===== config.mk =====
export PLATFORM = ihp-sg13g2
export DESIGN_NAME = dmem_arbiter_flat
export DESIGN_NICKNAME = d
export VERILOG_FILES = /design/src/rtl/dmem_arb_pkg.sv /design/src/rtl/dmem_arbiter_if.sv /design/src/rtl/dmem_arb_pick.sv /design/src/rtl/dmem_arbiter.sv /design/src/flat_wrapper.sv
export SDC_FILE = /design/constraint.sdc
export NUM_CORES = 1
export LEC_CHECK = 0
export ABC_AREA = 0
export BUFFER_PORTS_ARGS = -buffer_cell sg13g2_buf_2
export CELL_PAD_IN_SITES_DETAIL_PLACEMENT = 0
export CELL_PAD_IN_SITES_GLOBAL_PLACEMENT = 1
export CORE_ASPECT_RATIO = 0.7
export CORE_MARGIN = 20
export CORE_UTILIZATION = 39
export DETAILED_ROUTE_END_ITERATION = 8
export GPL_TIMING_DRIVEN = 0
export MAX_ROUTING_LAYER = Metal4
export PLACE_DENSITY = 0.93
export SETUP_SLACK_MARGIN = 0.3
export SYNTH_ARGS = -nofsm -noshare
export SYNTH_HDL_FRONTEND = slang
export SYNTH_SLANG_ARGS = --single-unit

===== constraint.sdc =====
create_clock -name clk -period 1.54 [get_ports clk]
set_clock_uncertainty 0.1 [all_clocks]
set_input_delay 0.231 -clock clk [delete_from_list [all_inputs] [get_ports clk]]
set_output_delay 0.231 -clock clk [all_outputs]
set_load 0.005 [all_outputs]

===== src/rtl/dmem_arb_pkg.sv =====
// -----------------------------------------------------------------------------
// dmem_arb_pkg
//   Shared definitions for the Data_Memory arbiter:
//     - FSM state encoding (IDLE -> ACCESS -> RESP)
//     - requester port identifiers (CPU load/store = 0, DMA/debug = 1)
//     - default bus widths and memory depth
//   Optional build macro used elsewhere in this slice: DMARB_ROUND_ROBIN_EN
//   (round-robin tie breaking in dmem_arb_pick).
// -----------------------------------------------------------------------------
package dmem_arb_pkg;

  localparam int DATA_W_DEF    = 32;
  localparam int ADDR_W_DEF    = 32;
  localparam int MEM_DEPTH_DEF = 1024;

  typedef enum logic [1:0] {
    ST_IDLE   = 2'd0,
    ST_ACCESS = 2'd1,
    ST_RESP   = 2'd2
  } state_t;

  typedef enum logic {
    PORT_CPU = 1'b0,
    PORT_DMA = 1'b1
  } port_id_t;

endpackage : dmem_arb_pkg


===== src/rtl/dmem_arbiter_if.sv =====
// -----------------------------------------------------------------------------
// dmem_arbiter_if
//   One requester-side req/ack channel of the Data_Memory arbiter.
//   The arbiter instantiates two of these (CPU and DMA/debug).
//   Signals:
//     req    request valid; we/addr/wdata held stable until ack
//     we     1 = write, 0 = read
//     addr   word address
//     wdata  write data
//     ack    one-cycle completion pulse
//     rdata  read data, valid with ack, held until the next ack
//     err    valid with ack; 1 = address outside the memory
//   Modports:
//     master  requester side (drives req/we/addr/wdata)
//     slave   arbiter side   (drives ack/rdata/err)
// -----------------------------------------------------------------------------
interface dmem_arbiter_if #(
  parameter int DATA_W = 32,
  parameter int ADDR_W = 32
);

  logic              req;
  logic              we;
  logic [ADDR_W-1:0] addr;
  logic [DATA_W-1:0] wdata;
  logic              ack;
  logic [DATA_W-1:0] rdata;
  logic              err;

  modport master (
    output req, we, addr, wdata,
    input  ack, rdata, err
  );

  modport slave (
    input  req, we, addr, wdata,
    output ack, rdata, err
  );

endinterface : dmem_arbiter_if


===== src/rtl/dmem_arb_pick.sv =====
// -----------------------------------------------------------------------------
// dmem_arb_pick
//   Combinational two-way picker: chooses which requester is granted when
//   the arbiter is idle.
//   Ports:
//     req0        in  request from port 0 (CPU)
//     req1        in  request from port 1 (DMA/debug)
//     last_grant  in  port granted most recently
//     grant       out winning port id (PORT_CPU when nothing requests)
//   Build option:
//     DMARB_ROUND_ROBIN_EN defined   -> on a tie the port not granted last wins
//     DMARB_ROUND_ROBIN_EN undefined -> fixed priority, port 0 always wins ties
//                                       (port 1 can starve under continuous
//                                       port 0 traffic)
// -----------------------------------------------------------------------------
module dmem_arb_pick
  import dmem_arb_pkg::*;
(
  input  logic     req0,
  input  logic     req1,
  input  port_id_t last_grant,
  output port_id_t grant
);

`ifdef DMARB_ROUND_ROBIN_EN

  // NOTE: grant gets a default before any branch so every path assigns it and
  // no latch is inferred.
  always_comb begin
    grant = PORT_CPU;
    if (req0 && req1) begin
      grant = (last_grant == PORT_CPU) ? PORT_DMA : PORT_CPU;
    end else if (req1) begin
      grant = PORT_DMA;
    end
  end

`else

  // History is irrelevant with fixed priority.
  logic unused_last_grant;
  assign unused_last_grant = last_grant;

  always_comb begin
    grant = PORT_CPU;
    if (req1 && !req0) begin
      grant = PORT_DMA;
    end
  end

`endif

endmodule : dmem_arb_pick


===== src/rtl/dmem_arbiter.sv =====
// -----------------------------------------------------------------------------
// dmem_arbiter
//   Shares the single-port Data_Memory between the CPU MEM stage (port 0) and
//   the DMA/debug bridge (port 1). Each transaction takes three cycles:
//     IDLE   : pick a winner, latch its id/we/addr/wdata
//     ACCESS : drive the memory from the latch; the memory writes at the
//              closing edge; read data and range error are captured
//     RESP   : one-cycle ack to the winner
//   Addresses >= MEM_DEPTH never write, read back 0 and return err = 1.
//   Ports:
//     clk      in   system clock, rising edge
//     rst      in   synchronous active-high reset
//     port0    slave channel for the CPU requester
//     port1    slave channel for the DMA/debug requester
//     busy     out  FSM not in IDLE
//     mem_we   out  Data_Memory WE (only in ACCESS, in range, not in reset)
//     mem_a    out  Data_Memory A  (holds last latched address)
//     mem_wd   out  Data_Memory WD (holds last latched write data)
//     mem_rd   in   Data_Memory RD (combinational read)
//   Build option: DMARB_ROUND_ROBIN_EN selects round-robin tie breaking
//   (see dmem_arb_pick); default is fixed priority to port 0.
// -----------------------------------------------------------------------------
module dmem_arbiter
  import dmem_arb_pkg::*;
#(
  parameter int DATA_W    = DATA_W_DEF,
  parameter int ADDR_W    = ADDR_W_DEF,
  parameter int MEM_DEPTH = MEM_DEPTH_DEF
) (
  input  logic              clk,
  input  logic              rst,
  dmem_arbiter_if.slave     port0,
  dmem_arbiter_if.slave     port1,
  output logic              busy,
  output logic              mem_we,
  output logic [ADDR_W-1:0] mem_a,
  output logic [DATA_W-1:0] mem_wd,
  input  logic [DATA_W-1:0] mem_rd
);

  localparam logic [ADDR_W-1:0] DEPTH_A = ADDR_W'(MEM_DEPTH);

  // ---------------------------------------------------------------------------
  // Declarations
  // ---------------------------------------------------------------------------
  state_t            state;
  state_t            state_nxt;

  port_id_t          grant;
  port_id_t          last_grant;
  logic              any_req;

  // Latched winning request
  port_id_t          lat_id;
  logic              lat_we;
  logic [ADDR_W-1:0] lat_addr;
  logic [DATA_W-1:0] lat_wdata;

  logic              in_range;
  logic [DATA_W-1:0] access_rdata;

  // Per-port response registers
  logic [DATA_W-1:0] rdata0_q;
  logic [DATA_W-1:0] rdata1_q;
  logic              err0_q;
  logic              err1_q;

  assign any_req = port0.req | port1.req;

  // ---------------------------------------------------------------------------
  // Winner selection
  // ---------------------------------------------------------------------------
  dmem_arb_pick u_pick (
    .req0       (port0.req),
    .req1       (port1.req),
    .last_grant (last_grant),
    .grant      (grant)
  );

  // ---------------------------------------------------------------------------
  // FSM: state register
  // ---------------------------------------------------------------------------
  // NOTE: clocked state uses non-blocking assignments so every register
  // samples the pre-edge values of the others, independent of process order.
  always_ff @(posedge clk) begin
    if (rst) begin
      state <= ST_IDLE;
    end else begin
      state <= state_nxt;
    end
  end

  // ---------------------------------------------------------------------------
  // FSM: next-state logic
  // ---------------------------------------------------------------------------
  always_comb begin
    state_nxt = state;
    unique case (state)
      ST_IDLE:   if (any_req) state_nxt = ST_ACCESS;
      ST_ACCESS: state_nxt = ST_RESP;
      ST_RESP:   state_nxt = ST_IDLE;
      default:   state_nxt = ST_IDLE;
    endcase
  end

  // ---------------------------------------------------------------------------
  // FSM: outputs
  // ---------------------------------------------------------------------------
  always_comb begin
    port0.ack = 1'b0;
    port1.ack = 1'b0;
    mem_we    = 1'b0;
    busy      = (state != ST_IDLE);
    unique case (state)
      ST_ACCESS: begin
        // The memory writes on the edge that closes ACCESS; a reset seen in
        // the same cycle must abort that write, so rst gates WE directly.
        mem_we = lat_we & in_range & ~rst;
      end
      ST_RESP: begin
        port0.ack = (lat_id == PORT_CPU);
        port1.ack = (lat_id == PORT_DMA);
      end
      default: ;
    endcase
  end

  // ---------------------------------------------------------------------------
  // Memory interface: driven straight from the latch, so A/WD hold their last
  // value outside ACCESS.
  // ---------------------------------------------------------------------------
  assign mem_a        = lat_addr;
  assign mem_wd       = lat_wdata;
  assign in_range     = (lat_addr < DEPTH_A);
  assign access_rdata = in_range ? mem_rd : '0;

  // ---------------------------------------------------------------------------
  // Request latch, priority history and response registers
  // ---------------------------------------------------------------------------
  always_ff @(posedge clk) begin
    if (rst) begin
      lat_id     <= PORT_CPU;
      lat_we     <= 1'b0;
      lat_addr   <= '0;
      lat_wdata  <= '0;
      // History says "port 1 went last", so the first tie after reset goes
      // to port 0 when round-robin is enabled.
      last_grant <= PORT_DMA;
      rdata0_q   <= '0;
      rdata1_q   <= '0;
      err0_q     <= 1'b0;
      err1_q     <= 1'b0;
    end else begin
      if ((state == ST_IDLE) && any_req) begin
        lat_id     <= grant;
        last_grant <= grant;
        if (grant == PORT_DMA) begin
          lat_we    <= port1.we;
          lat_addr  <= port1.addr;
          lat_wdata <= port1.wdata;
        end else begin
          lat_we    <= port0.we;
          lat_addr  <= port0.addr;
          lat_wdata <= port0.wdata;
        end
      end

      // Only the winner's response registers move; the other port keeps the
      // data from its own last transaction.
      if (state == ST_ACCESS) begin
        if (lat_id == PORT_DMA) begin
          rdata1_q <= access_rdata;
          err1_q   <= ~in_range;
        end else begin
          rdata0_q <= access_rdata;
          err0_q   <= ~in_range;
        end
      end
    end
  end

  assign port0.rdata = rdata0_q;
  assign port0.err   = err0_q;
  assign port1.rdata = rdata1_q;
  assign port1.err   = err1_q;

endmodule : dmem_arbiter


===== src/flat_wrapper.sv =====
// flat-port wrapper written by rule: the top's interface ports become plain ports
module dmem_arbiter_flat import dmem_arb_pkg::*;
#(
  parameter int DATA_W    = DATA_W_DEF,
  parameter int ADDR_W    = ADDR_W_DEF,
  parameter int MEM_DEPTH = MEM_DEPTH_DEF
)
  (clk, rst, busy, mem_we, mem_a, mem_wd, mem_rd, port0_req, port0_we, port0_addr, port0_wdata, port0_ack, port0_rdata, port0_err, port1_req, port1_we, port1_addr, port1_wdata, port1_ack, port1_rdata, port1_err);
  dmem_arbiter_if #(.DATA_W(DATA_W), .ADDR_W(ADDR_W)) port0_i ();
  dmem_arbiter_if #(.DATA_W(DATA_W), .ADDR_W(ADDR_W)) port1_i ();
  input  logic clk;
  input  logic rst;
  output logic busy;
  output logic mem_we;
  output logic [ADDR_W-1:0] mem_a;
  output logic [DATA_W-1:0] mem_wd;
  input  logic [DATA_W-1:0] mem_rd;
  input wire logic [$bits(port0_i.req)-1:0] port0_req;
  input wire logic [$bits(port0_i.we)-1:0] port0_we;
  input wire logic [$bits(port0_i.addr)-1:0] port0_addr;
  input wire logic [$bits(port0_i.wdata)-1:0] port0_wdata;
  output wire logic [$bits(port0_i.ack)-1:0] port0_ack;
  output wire logic [$bits(port0_i.rdata)-1:0] port0_rdata;
  output wire logic [$bits(port0_i.err)-1:0] port0_err;
  input wire logic [$bits(port1_i.req)-1:0] port1_req;
  input wire logic [$bits(port1_i.we)-1:0] port1_we;
  input wire logic [$bits(port1_i.addr)-1:0] port1_addr;
  input wire logic [$bits(port1_i.wdata)-1:0] port1_wdata;
  output wire logic [$bits(port1_i.ack)-1:0] port1_ack;
  output wire logic [$bits(port1_i.rdata)-1:0] port1_rdata;
  output wire logic [$bits(port1_i.err)-1:0] port1_err;
  assign port0_i.req = port0_req;
  assign port0_i.we = port0_we;
  assign port0_i.addr = port0_addr;
  assign port0_i.wdata = port0_wdata;
  assign port0_ack = port0_i.ack;
  assign port0_rdata = port0_i.rdata;
  assign port0_err = port0_i.err;
  assign port1_i.req = port1_req;
  assign port1_i.we = port1_we;
  assign port1_i.addr = port1_addr;
  assign port1_i.wdata = port1_wdata;
  assign port1_ack = port1_i.ack;
  assign port1_rdata = port1_i.rdata;
  assign port1_err = port1_i.err;
  dmem_arbiter #(.DATA_W(DATA_W), .ADDR_W(ADDR_W), .MEM_DEPTH(MEM_DEPTH)) u_core (.clk(clk), .rst(rst), .port0(port0_i), .port1(port1_i), .busy(busy), .mem_we(mem_we), .mem_a(mem_a), .mem_wd(mem_wd), .mem_rd(mem_rd));
endmodule

==> results.json, run 1 <==
{
  "outcome": "finished, violations left",
  "violations": "max-fanout violations, negative setup slack",
  "post-route-cell-area_sq_um": 19100,
  "clk_latency_ps": 370,
  "synth.distinct_cells": 22,
  "relSlewSlack_pct": 88.62,
  "cp_max_fo": 8,
  "rsz_0062_raised_after_global_routing": "yes",
  "timing.critical_path.buf_inv": 6,
  "p_per_area_nw_per_um2": 562.9,
  "site_rows": 38,
  "cp.required_ps": 1210,
  "slowest_stage": "sg13g2_dfrbpq_1",
  "timing_worst_setup_path_type": "reg2out",
  "synthTopCellsByCount": "sg13g2_nor2_1 (135), sg13g2_dfrbpq_1 (134), sg13g2_a21oi_1 (68)",
  "dieWidth_microns": 252.3,
  "timing.hold.worst_path_depth": 4,
  "htree_levels": 5,
  "io-pin-count": 300,
  "mean_cell_area_of_the_mapped_netlist_sq_um": 17.83,
  "diodes": 0,
  "vdd_ir_drop_max_mv": 10.77,
  "regToRegEndpoint": "u_core.port1.rdata[27]",
  "ctsRootBufferMaster": "sg13g2_buf_8",
  "yosys_warnings": 1,
  "fill_cells": 1545,
  "max_fanout_violation_count": 1,
  "placedInstanceArea_sq_um": 16410,
  "fin_tns_setup_ps": -3538,
  "vias": 6876,
  "worst-slew-pin-transition_ps": 285.3,
  "synth_top_cell_area_share_pct": 53.36,
  "min-delay-path-class": "in2reg",
  "grt_pass1_wl_mm": 56.33,
  "routed_length_per_instance_microns": 29.53,
  "synth_seq_cells": 134,
  "drc_errors": 0,
  "postSynth.topFlopCell": "sg13g2_dfrbpq_1",
  "drt_pass1_iterations": 4,
  "chipHeight_microns": 188.6,
  "end_kind": "output port",
  "r2r_slack_ps": -160,
  "report.final.slew_viol_count": 0,
  "arrival_time_at_the_worst_endpoint_ps": 1560,
  "clockBufferDepth": 3,
  "min_period_ps": 1890,
  "initial_core_util_pct": 40.46,
  "globalRouteTotalUtil_pct": 14.45,
  "synth_top_cells_by_area": "sg13g2_dfrbpq_1 (53%), sg13g2_mux2_1 (9.6%), sg13g2_nor2_1 (8.0%), sg13g2_nand4_1 (5.7%), sg13g2_a21oi_1 (5.0%)",
  "seq_area_frac_synth_pct": 53.36,
  "critical-path-top-delay-family": "buffers and inverters",
  "drt_wl_total_mm": 38.04,
  "grt_antenna_before_repair": 0,
  "static-leakage-power_nw": 863.6,
  "crit_path_max_incr_delay_ps": 210,
  "core-area_sq_um": 30410,
  "final_min_period_over_clock_period_pct": 122.7,
  "clkSinkCount": 134,
  "syn-instance-count": 690,
  "r2r_cells": 12,
  "holdCritStartpoint": "port0_addr[19]",
  "postLayoutSetupSlackWorst_ps": -350.0,
  "routed_via_density": 5.339,
  "whs_endpoint": "u_core.mem_a[19]",
  "dp_hpwl_mm": 30.18,
  "regToRegStartpoint": "u_core.mem_a[27]",
  "gr-total-overflow": 0,
  "port-buffer-count": 298,
  "drt.antenna.violating_nets": 0,
  "max-cap-violations": 0,
  "grt_max_degree": 17,
  "cts.clk_slew.worst_paths_ps": 30,
  "tap_cells": 0,
  "syn2layout_area_growth_pct": 55.25,
  "share_of_final_layout_standard_cells_stronger_than_drive_strength_1_pct": 35.64,
  "post-route-util_pct": 62.81,
  "worstPathCellList": "nor4_2, and2_2, buf_2, buf_8, buf_8, buf_8, buf_4, and4_1, buf_2",
  "die_area_sq_um": 47580,
  "drtIter0Drc": 233,
  "synth.most_common_cell": "sg13g2_nor2_1",
  "timing_hold_violations_final": 0,
  "final_net_count": 1450,
  "cpMostUsedCell": "sg13g2_buf_8",
  "syn-cell-area_sq_um": 12300,
  "synth_largest_area_cell": "sg13g2_dfrbpq_1",
  "max_freq_mhz": 529.1,
  "start_kind": "register",
  "finalWeightedCongestion": 0.7760,
  "cts_bufs_inserted": 49,
  "tritoncts": "built",
  "total_setup_violations_reported_at_the_end_of_the_flow": 39,
  "grt_pass1_vias": 7604
}
## worst max path at each step
stage,from,to,slack (ps),cells after the start
after global routing,u_core.mem_a[15],mem_we,-440,9
after floorplan,u_core.mem_a[23],mem_we,330,6
final,u_core.mem_a[31],mem_we,-350,9
after global placement,u_core.mem_a[27],mem_we,60,7
after CTS,u_core.mem_a[30],mem_we,-380,9
after detailed placement,u_core.mem_a[28],mem_we,-570,9
## cells in the final DEF (no fill, tap or decap), types with 2 or more instances in the layout
cell type / Yosys / layout
sg13g2_a21oi_1: 68 / 68
sg13g2_and2_1: 4 / 3
sg13g2_buf_1: 19 / 62
sg13g2_buf_16: 5 / 27
sg13g2_buf_2: 31 / 345
sg13g2_buf_4: 7 / 14
sg13g2_buf_8: 6 / 45
sg13g2_dfrbpq_1: 134 / 125
sg13g2_dfrbpq_2: 0 / 9
sg13g2_dlygate4sd3_1: 0 / 34
sg13g2_inv_1: 2 / 8
sg13g2_mux2_1: 65 / 65
sg13g2_nand2_1: 65 / 65
sg13g2_nand2b_1: 3 / 3
sg13g2_nand4_1: 64 / 64
sg13g2_nor2_1: 135 / 133
sg13g2_nor2_2: 1 / 3
sg13g2_nor2b_2: 3 / 5
sg13g2_nor3_1: 65 / 61
sg13g2_nor3_2: 0 / 4
sg13g2_nor4_2: 5 / 5
sg13g2_o21ai_1: 2 / 2
sg13g2_tiehi: 1 / 134
## cell type report
| class | instances | area (sq um) | area share [%] |
|---|---|---|---|
| Sequential cell | 134 | 6581 | 34.46 |
| Clock inverter | 6 | 32.66 | 0.1710 |
| Clock buffer | 49 | 1504 | 7.876 |
| Buffer | 68 | 896.3 | 4.693 |
| Inverter | 2 | 10.89 | 0.05700 |
| Timing Repair Buffer | 410 | 4224 | 22.12 |
| Multi-Input combinational cell | 485 | 4877 | 25.54 |
| Tie cell | 134 | 972.5 | 5.092 |
## worst reg2reg max path, stage by stage (launching register included)
cell,delay [ps]
sg13g2_dfrbpq_2,190
sg13g2_nor4_2,170
sg13g2_and4_2,250
sg13g2_buf_8,90
sg13g2_buf_16,60
sg13g2_buf_16,60
sg13g2_buf_1,110
sg13g2_buf_16,110
sg13g2_buf_16,70
sg13g2_buf_16,70
sg13g2_buf_16,70
sg13g2_nand4_1,110
sg13g2_a21oi_1,110
## state kept, by name, indices dropped and copies added, names as in the netlist
signal and flops:
u_core.lat_id 1, u_core.lat_we 1, u_core.mem_a 32, u_core.mem_wd 32
u_core.port0.err 1, u_core.port0.rdata 32, u_core.port1.err 1, u_core.port1.rdata 32
u_core.state 2
## what timing repair did
action | CTS | global route
hold buffers | 34 | 0
pin swaps | 37 | 30
setup buffers | 15 | 2
endpoints found under the setup margin | 117 | 118
endpoints found under the hold margin | 65 | 0
gates resized for setup | 53 | 35
## per-layer routing
| layer | up-vias | wire length (microns) | global-route usage, % |
|---|---|---|---|
| Metal1 | 3550 | - | - |
| Metal2 | 3205 | 18460 | 23.10 |
| Metal4 | 0 | 744 | 0.1465 |
| Metal5 | - | 0 | - |
| Metal3 | 121 | 18830 | 18.82 |
## through the flow
step | setup WS [ps] | instances | total power, mW | hold WS [ps]
detailed placement | -569.4 | 1182 | 6.194 | 186.5
CTS | -376.7 | 1286 | 10.72 | 12.39
global route | -441.2 | 1288 | 11.08 | 29.50
floorplan | 330.5 | 823 | 5.636 | 178.4
finish | -350.0 | 1288 | 10.75 | 47.92
global placement | 62.51 | 1121 | 6.107 | 180.6
## logic make-up (layout without fill, tap and decap cells)
group / count (synthesis) / after routing / share of synthesized area [%]
AO/OA/AOI/OAI: 70 / 70 / 5.162
buffers and inverters: 70 / 535 / 7.316
flip-flops: 134 / 134 / 53.36
multiplexers: 65 / 65 / 9.587
other: 1 / 134 / 0.05900
AND/OR/NAND/NOR: 350 / 350 / 24.51
## power breakdown
part | total (mW) | switching [mW] | internal [mW]
clock | 4.41 | 1.32 | 3.09
sequential | 5.05 | 0.0834 | 4.96
combinational | 1.30 | 0.628 | 0.672
Power figures use the tool's default switching activity.
==> run 2: changes to the inputs <==
--- a/config.mk
+++ b/config.mk
@@ -7,16 +7,16 @@
 export LEC_CHECK = 0
 export ABC_AREA = 0
 export BUFFER_PORTS_ARGS = -buffer_cell sg13g2_buf_2
-export CELL_PAD_IN_SITES_DETAIL_PLACEMENT = 0
-export CELL_PAD_IN_SITES_GLOBAL_PLACEMENT = 1
 export CORE_ASPECT_RATIO = 0.7
 export CORE_MARGIN = 20
-export CORE_UTILIZATION = 39
+export CORE_UTILIZATION = 50
 export DETAILED_ROUTE_END_ITERATION = 8
 export GPL_TIMING_DRIVEN = 0
 export MAX_ROUTING_LAYER = Metal4
-export PLACE_DENSITY = 0.93
+export PLACE_DENSITY = 0.92
+export REMOVE_ABC_BUFFERS = 1
 export SETUP_SLACK_MARGIN = 0.3
+export SKIP_CTS_REPAIR_TIMING = 1
 export SYNTH_ARGS = -nofsm -noshare
 export SYNTH_HDL_FRONTEND = slang
 export SYNTH_SLANG_ARGS = --single-unit
==> results.json, run 2 (synthesis gave the netlist of run 1 again) <==
{
  "diodes": 0,
  "drt_pass1_iterations": 4,
  "fill_cells": 951,
  "outcome": "finished, violations left",
  "globalRouteTotalUtil_pct": 16.50,
  "syn2layout_area_growth_pct": 49.84,
  "dieWidth_microns": 227.5,
  "timing.hold.worst_path_depth": 3,
  "routed_length_per_instance_microns": 29.85,
  "vias": 7110,
  "r2r_slack_ps": 30,
  "post-route-util_pct": 76.61,
  "tritoncts": "built",
  "grt_antenna_before_repair": 0,
  "whs_endpoint": "u_core.lat_id",
  "max_freq_mhz": 598.2,
  "timing_hold_violations_final": 0,
  "arrival_time_at_the_worst_endpoint_ps": 1340,
  "vdd_ir_drop_max_mv": 13.16,
  "gr-total-overflow": 0,
  "report.final.slew_viol_count": 0,
  "grt_max_degree": 17,
  "ctsRootBufferMaster": "sg13g2_buf_8",
  "tap_cells": 0,
  "min-delay-path-class": "in2reg",
  "min_period_ps": 1672,
  "critical-path-top-delay-family": "simple AND/OR/NAND/NOR gates",
  "site_rows": 34,
  "violations": "max-fanout violations, negative setup slack",
  "finalWeightedCongestion": 0.7273,
  "final_net_count": 1411,
  "cpMostUsedCell": "sg13g2_and4_1",
  "mostFrequentLayoutCells": "sg13g2_buf_2 (324), sg13g2_nor2_1 (135), sg13g2_tiehi (134), sg13g2_dfrbpq_1 (128), sg13g2_a21oi_1 (68)",
  "rsz_0062_raised_after_global_routing": "yes",
  "postLayoutSetupSlackWorst_ps": -131.6,
  "clockBufferDepth": 3,
  "grt_metal4_usage_pct": 0.8342,
  "cts.clk_slew.worst_paths_ps": 30,
  "dr_wl_metal3_mm": 14.66,
  "port-buffer-count": 299,
  "chipHeight_microns": 171.2,
  "holdCritStartpoint": "port0_req",
  "p_per_area_nw_per_um2": 577.2,
  "slowest_stage": "sg13g2_and4_1",
  "cts_bufs_inserted": 49,
  "share_of_final_layout_standard_cells_stronger_than_drive_strength_1_pct": 34.19,
  "end_kind": "output port",
  "routed_via_density": 5.693,
  "grt.busiest_layer": "Metal2",
  "regToRegEndpoint": "u_core.port0.rdata[19]",
  "relSlewSlack_pct": 90.25,
  "crit_path_max_incr_delay_ps": 220,
  "worstPathCellList": "nor4_2, and4_1, buf_8, buf_16, and4_1, buf_2",
  "grt_pass1_vias": 7067,
  "clkSinkCount": 134,
  "start_kind": "register",
  "cp_max_fo": 4,
  "commonest_non_fill_non_tap_cell_in_the_layout": "sg13g2_buf_2",
  "dp_hpwl_mm": 28.08,
  "r2r_cells": 8,
  "timing.critical_path.buf_inv": 3,
  "io-pin-count": 300,
  "dp_slack_ps": -278.0,
  "regToRegStartpoint": "u_core.mem_a[30]",
  "grt_util_metal2_pct": 31.62,
  "total_setup_violations_reported_at_the_end_of_the_flow": 1,
  "max_fanout_violation_count": 1,
  "clk_latency_ps": 370,
  "max-cap-violations": 0,
  "drtIter0Drc": 367,
  "detailroute.wirelength.metal4_mm": 2.320,
  "final_min_period_over_clock_period_pct": 108.5,
  "cp.required_ps": 1210,
  "timing_worst_setup_path_type": "reg2out",
  "core-area_sq_um": 24060,
  "htree_levels": 5,
  "drt.antenna.violating_nets": 0,
  "drc_errors": 0,
  "grtUsagemetal3_pct": 16.91,
  "static-leakage-power_nw": 519.0,
  "worst-slew-pin-transition_ps": 244.4,
  "initial_core_util_pct": 51.13,
  "drt_wl_total_mm": 37.28,
  "post-layout-total-power_mw": 10.64,
  "grt_pass1_wl_mm": 52.17,
  "metal2_length_mm": 20.29,
  "die_area_sq_um": 38950
}
[run 2: cell types whose count changed in the layout (fill, tap and decap cells not counted), sizes merged]
| cell | delta |
|---|---|
| buf | -38 |
| dlygate4sd3 | -1 |
[run 2: final cells by class]
cell class,instances,area (sq um),share of cell area [%]
Sequential cell,134,6575,35.67
Timing Repair Buffer,439,4463,24.21
Inverter,2,10.89,0.05906
Clock inverter,6,32.66,0.1772
Multi-Input combinational cell,485,4873,26.44
Clock buffer,49,1504,8.160
Tie cell,134,972.5,5.276
[run 2: stage by stage]
| stage | instance area, sq um | TNS (ps) | cells | hold WS, ps |
|---|---|---|---|---|
| 6_report | 18430 | -131.6 | 1249 | 16.64 |
| 2_1_floorplan | 12380 | -30800 | 755 | 174.1 |
| 4_1_cts | 17340 | -4824 | 1207 | -69.74 |
| 5_1_grt | 18430 | -1084 | 1249 | 13.96 |
| 3_3_place_gp | 15090 | -95160 | 1054 | 181.0 |
| 3_5_place_dp | 15800 | -9694 | 1152 | 186.3 |
[run 2: how the worst max path moves through the flow]
stage,from,to,slack [ps],cells past startpoint
finish,u_core.mem_a[30],mem_we,-130,6
floorplan,port1_req,u_core.lat_we,-400,4
detailed placement,port1_req,u_core.mem_a[11],-280,8
global route,u_core.mem_a[30],mem_we,-250,6
CTS,u_core.mem_a[14],mem_we,-390,6
global placement,port1_req,u_core.mem_a[24],-910,5
[run 2: worst reg2reg max path: cells and delay by family, from the launching register on]
family	cells	stage delay, ps
compound gates	1	100
buf+inv	4	490
flops	1	200
simple gates	3	490
[run 2: power by group]
group / switching (mW) / total, mW / internal (mW)
Sequential: 0.0847 / 5.04 / 4.96
Combinational: 0.610 / 1.20 / 0.587
Clock: 1.31 / 4.40 / 3.09
[run 2: routing by layer]
metal	share of wire, %	vias up
Metal1	-	3477
Metal2	54	3310
Metal3	39	323
Metal4	6.2	0
Metal5	0	-
==> run 3: changes to the inputs <==
--- a/config.mk
+++ b/config.mk
@@ -9,11 +9,11 @@
 export BUFFER_PORTS_ARGS = -buffer_cell sg13g2_buf_2
 export CORE_ASPECT_RATIO = 0.7
 export CORE_MARGIN = 20
-export CORE_UTILIZATION = 50
+export CORE_UTILIZATION = 37
 export DETAILED_ROUTE_END_ITERATION = 8
 export GPL_TIMING_DRIVEN = 0
 export MAX_ROUTING_LAYER = Metal4
-export PLACE_DENSITY = 0.92
+export PLACE_DENSITY = 0.73
 export REMOVE_ABC_BUFFERS = 1
 export SETUP_SLACK_MARGIN = 0.3
 export SKIP_CTS_REPAIR_TIMING = 1
==> results.json, run 3 (synthesis gave the netlist of run 1 again) <==
{
  "mostFrequentLayoutCells": "sg13g2_buf_2 (325), sg13g2_tiehi (134), sg13g2_nor2_1 (132), sg13g2_dfrbpq_1 (128), sg13g2_a21oi_1 (68)",
  "max_fanout_violation_count": 1,
  "min_period_ps": 1648,
  "dp_slack_ps": -210.1,
  "share_of_final_layout_standard_cells_stronger_than_drive_strength_1_pct": 33.71,
  "tap_cells": 0,
  "timing.critical_path.to": "mem_we",
  "grt_pass1_wl_mm": 52.29,
  "arrival_time_at_the_worst_endpoint_ps": 1320,
  "grt_antenna_before_repair": 0,
  "slowest_stage": "sg13g2_and4_2",
  "critical-path-top-delay-family": "simple AND/OR/NAND/NOR gates",
  "metal2_length_mm": 20.18,
  "finish.cell_count_without_fillers": 1252,
  "dr_wl_metal3_mm": 15.74,
  "max_freq_mhz": 606.8,
  "clock_power_share_pct": 41.4,
  "post-route-util_pct": 57.25,
  "cp_max_fo": 3,
  "dieWidth_microns": 257.9,
  "r2r_cells": 8,
  "io-pin-count": 300,
  "gr-total-overflow": 0,
  "post-route-cell-area_sq_um": 18350,
  "worst-slew-pin-transition_ps": 248.3,
  "vias": 6721,
  "initial_core_util_pct": 38.38,
  "drt_pass1_iterations": 5,
  "violations": "max-fanout violations, negative setup slack",
  "grt_max_degree": 17,
  "p_per_area_nw_per_um2": 578.6,
  "postLayoutSetupSlackWorst_ps": -108.1,
  "die_area_sq_um": 49670,
  "diodes": 0,
  "crit_path_max_incr_delay_ps": 280,
  "htree_levels": 5,
  "report.final.slew_viol_count": 0,
  "drtIter0Drc": 486,
  "static-leakage-power_nw": 976.1,
  "grt.busiest_layer": "Metal2",
  "finalWeightedCongestion": 0.6969,
  "dpl.cell_count": 1157,
  "globalRouteTotalUtil_pct": 12.92,
  "final_net_count": 1414,
  "timing_hold_violations_final": 0,
  "drc_errors": 0,
  "grt_metal4_usage_pct": 0,
  "grt_util_metal2_pct": 23.45,
  "placedInstanceArea_sq_um": 15840,
  "post-layout-total-power_mw": 10.62,
  "regToRegEndpoint": "u_core.port1.rdata[9]",
  "r2r_slack_ps": 80,
  "start_kind": "register",
  "crit_path_depth": 5,
  "fin_tns_setup_ps": -108.1,
  "drt_wl_total_mm": 36.49,
  "drt.antenna.violating_nets": 0,
  "total_setup_violations_reported_at_the_end_of_the_flow": 1,
  "cp.required_ps": 1210,
  "port-buffer-count": 299,
  "rsz_0062_raised_after_global_routing": "yes",
  "routed_length_per_instance_microns": 29.15,
  "reg_power_share_pct": 47.5,
  "cts.clk_slew.worst_paths_ps": 30,
  "comb_power_share_pct": 11.1,
  "internal_power_mw": 8.621,
  "cpMostUsedCell": "sg13g2_buf_8",
  "timing.critical_path.buf_inv": 2,
  "relSlewSlack_pct": 90.10,
  "crit_path_start": "u_core.mem_a[26]",
  "ctsRootBufferMaster": "sg13g2_buf_8",
  "vdd_ir_drop_max_mv": 5.454,
  "chipHeight_microns": 192.6,
  "max-cap-violations": 0,
  "grt_pass1_vias": 6986,
  "grtUsagemetal3_pct": 14.79,
  "clk_latency_ps": 370,
  "core-area_sq_um": 32060,
  "outcome": "finished, violations left",
  "end_kind": "output port",
  "fill_cells": 1806,
  "final_min_period_over_clock_period_pct": 107.0,
  "netSwitchingFraction_pct": 18.80,
  "detailroute.wirelength.metal4_microns": 572,
  "site_rows": 39,
  "holdWs_ps": 51.51,
  "power.net_switching_mw": 1.996,
  "syn2layout_area_growth_pct": 49.17,
  "cts_bufs_inserted": 49,
  "regToRegStartpoint": "u_core.mem_a[26]",
  "routed_via_density": 5.368,
  "clockBufferDepth": 3,
  "min-delay-path-class": "in2reg",
  "commonest_non_fill_non_tap_cell_in_the_layout": "sg13g2_buf_2",
  "worstPathCellList": "nor4_2, and4_2, buf_8, and4_1, buf_8",
  "dp_hpwl_mm": 29.14,
  "tritoncts": "built",
  "timing_worst_setup_path_type": "reg2out",
  "clkSinkCount": 134
}
[run 3: cell count changes in the layout (fill, tap and decap cells not counted), moves of 2 or more]
cell,change
sg13g2_buf_1,+9
sg13g2_buf_4,-5
sg13g2_buf_8,-2
sg13g2_nor2_1,-3
sg13g2_nor2_2,+3
sg13g2_nor3_1,+3
sg13g2_nor3_2,-3
[run 3: worst min path at each step]
stage	start	endpoint	slack (ps)	depth (start not counted)
global placement	u_core.port0.rdata[0]	u_core.port0.rdata[0]	180	2
finish	port0_wdata[28]	u_core.mem_wd[28]	50	4
floorplan	u_core.port0.rdata[0]	u_core.port0.rdata[0]	170	2
CTS	mem_rd[12]	u_core.port0.rdata[12]	-70	3
global route	port0_wdata[28]	u_core.mem_wd[28]	30	4
detailed placement	u_core.port0.rdata[25]	u_core.port0.rdata[25]	190	2
[run 3: area by class of cell]
type                            count  area (sq um)  area share (%)
Sequential cell                   134          6575           35.83
Timing Repair Buffer              442          4389           23.92
Tie cell                          134         972.5           5.300
Clock buffer                       49          1504           8.197
Clock inverter                      6         32.66          0.1780
Multi-Input combinational cell    485          4866           26.52
Inverter                            2         10.89         0.05932
[run 3: power groups by stage]
stage	Clock [mW]	Sequential, mW	Combinational, mW
5_1_grt	4.61	5.06	1.29
3_3_place_gp	0	5.06	0.962
6_report	4.40	5.04	1.17
3_5_place_dp	0	5.07	1.02
4_1_cts	4.44	5.04	1.02
2_1_floorplan	0	5.06	0.453
[run 3: metal layers]
metal	up-vias	share of wire, %
Metal1	3491	-
Metal4	0	1.6
Metal3	105	43
Metal2	3125	55
Metal5	-	0
[run 3: worst register-to-register path, delay by kind of cell (launching register included)]
family / cells / stage delay, ps
AO/OA/AOI/OAI: 1 / 100
AND/OR/NAND/NOR: 3 / 560
flip-flops: 1 / 190
buffers and inverters: 4 / 380
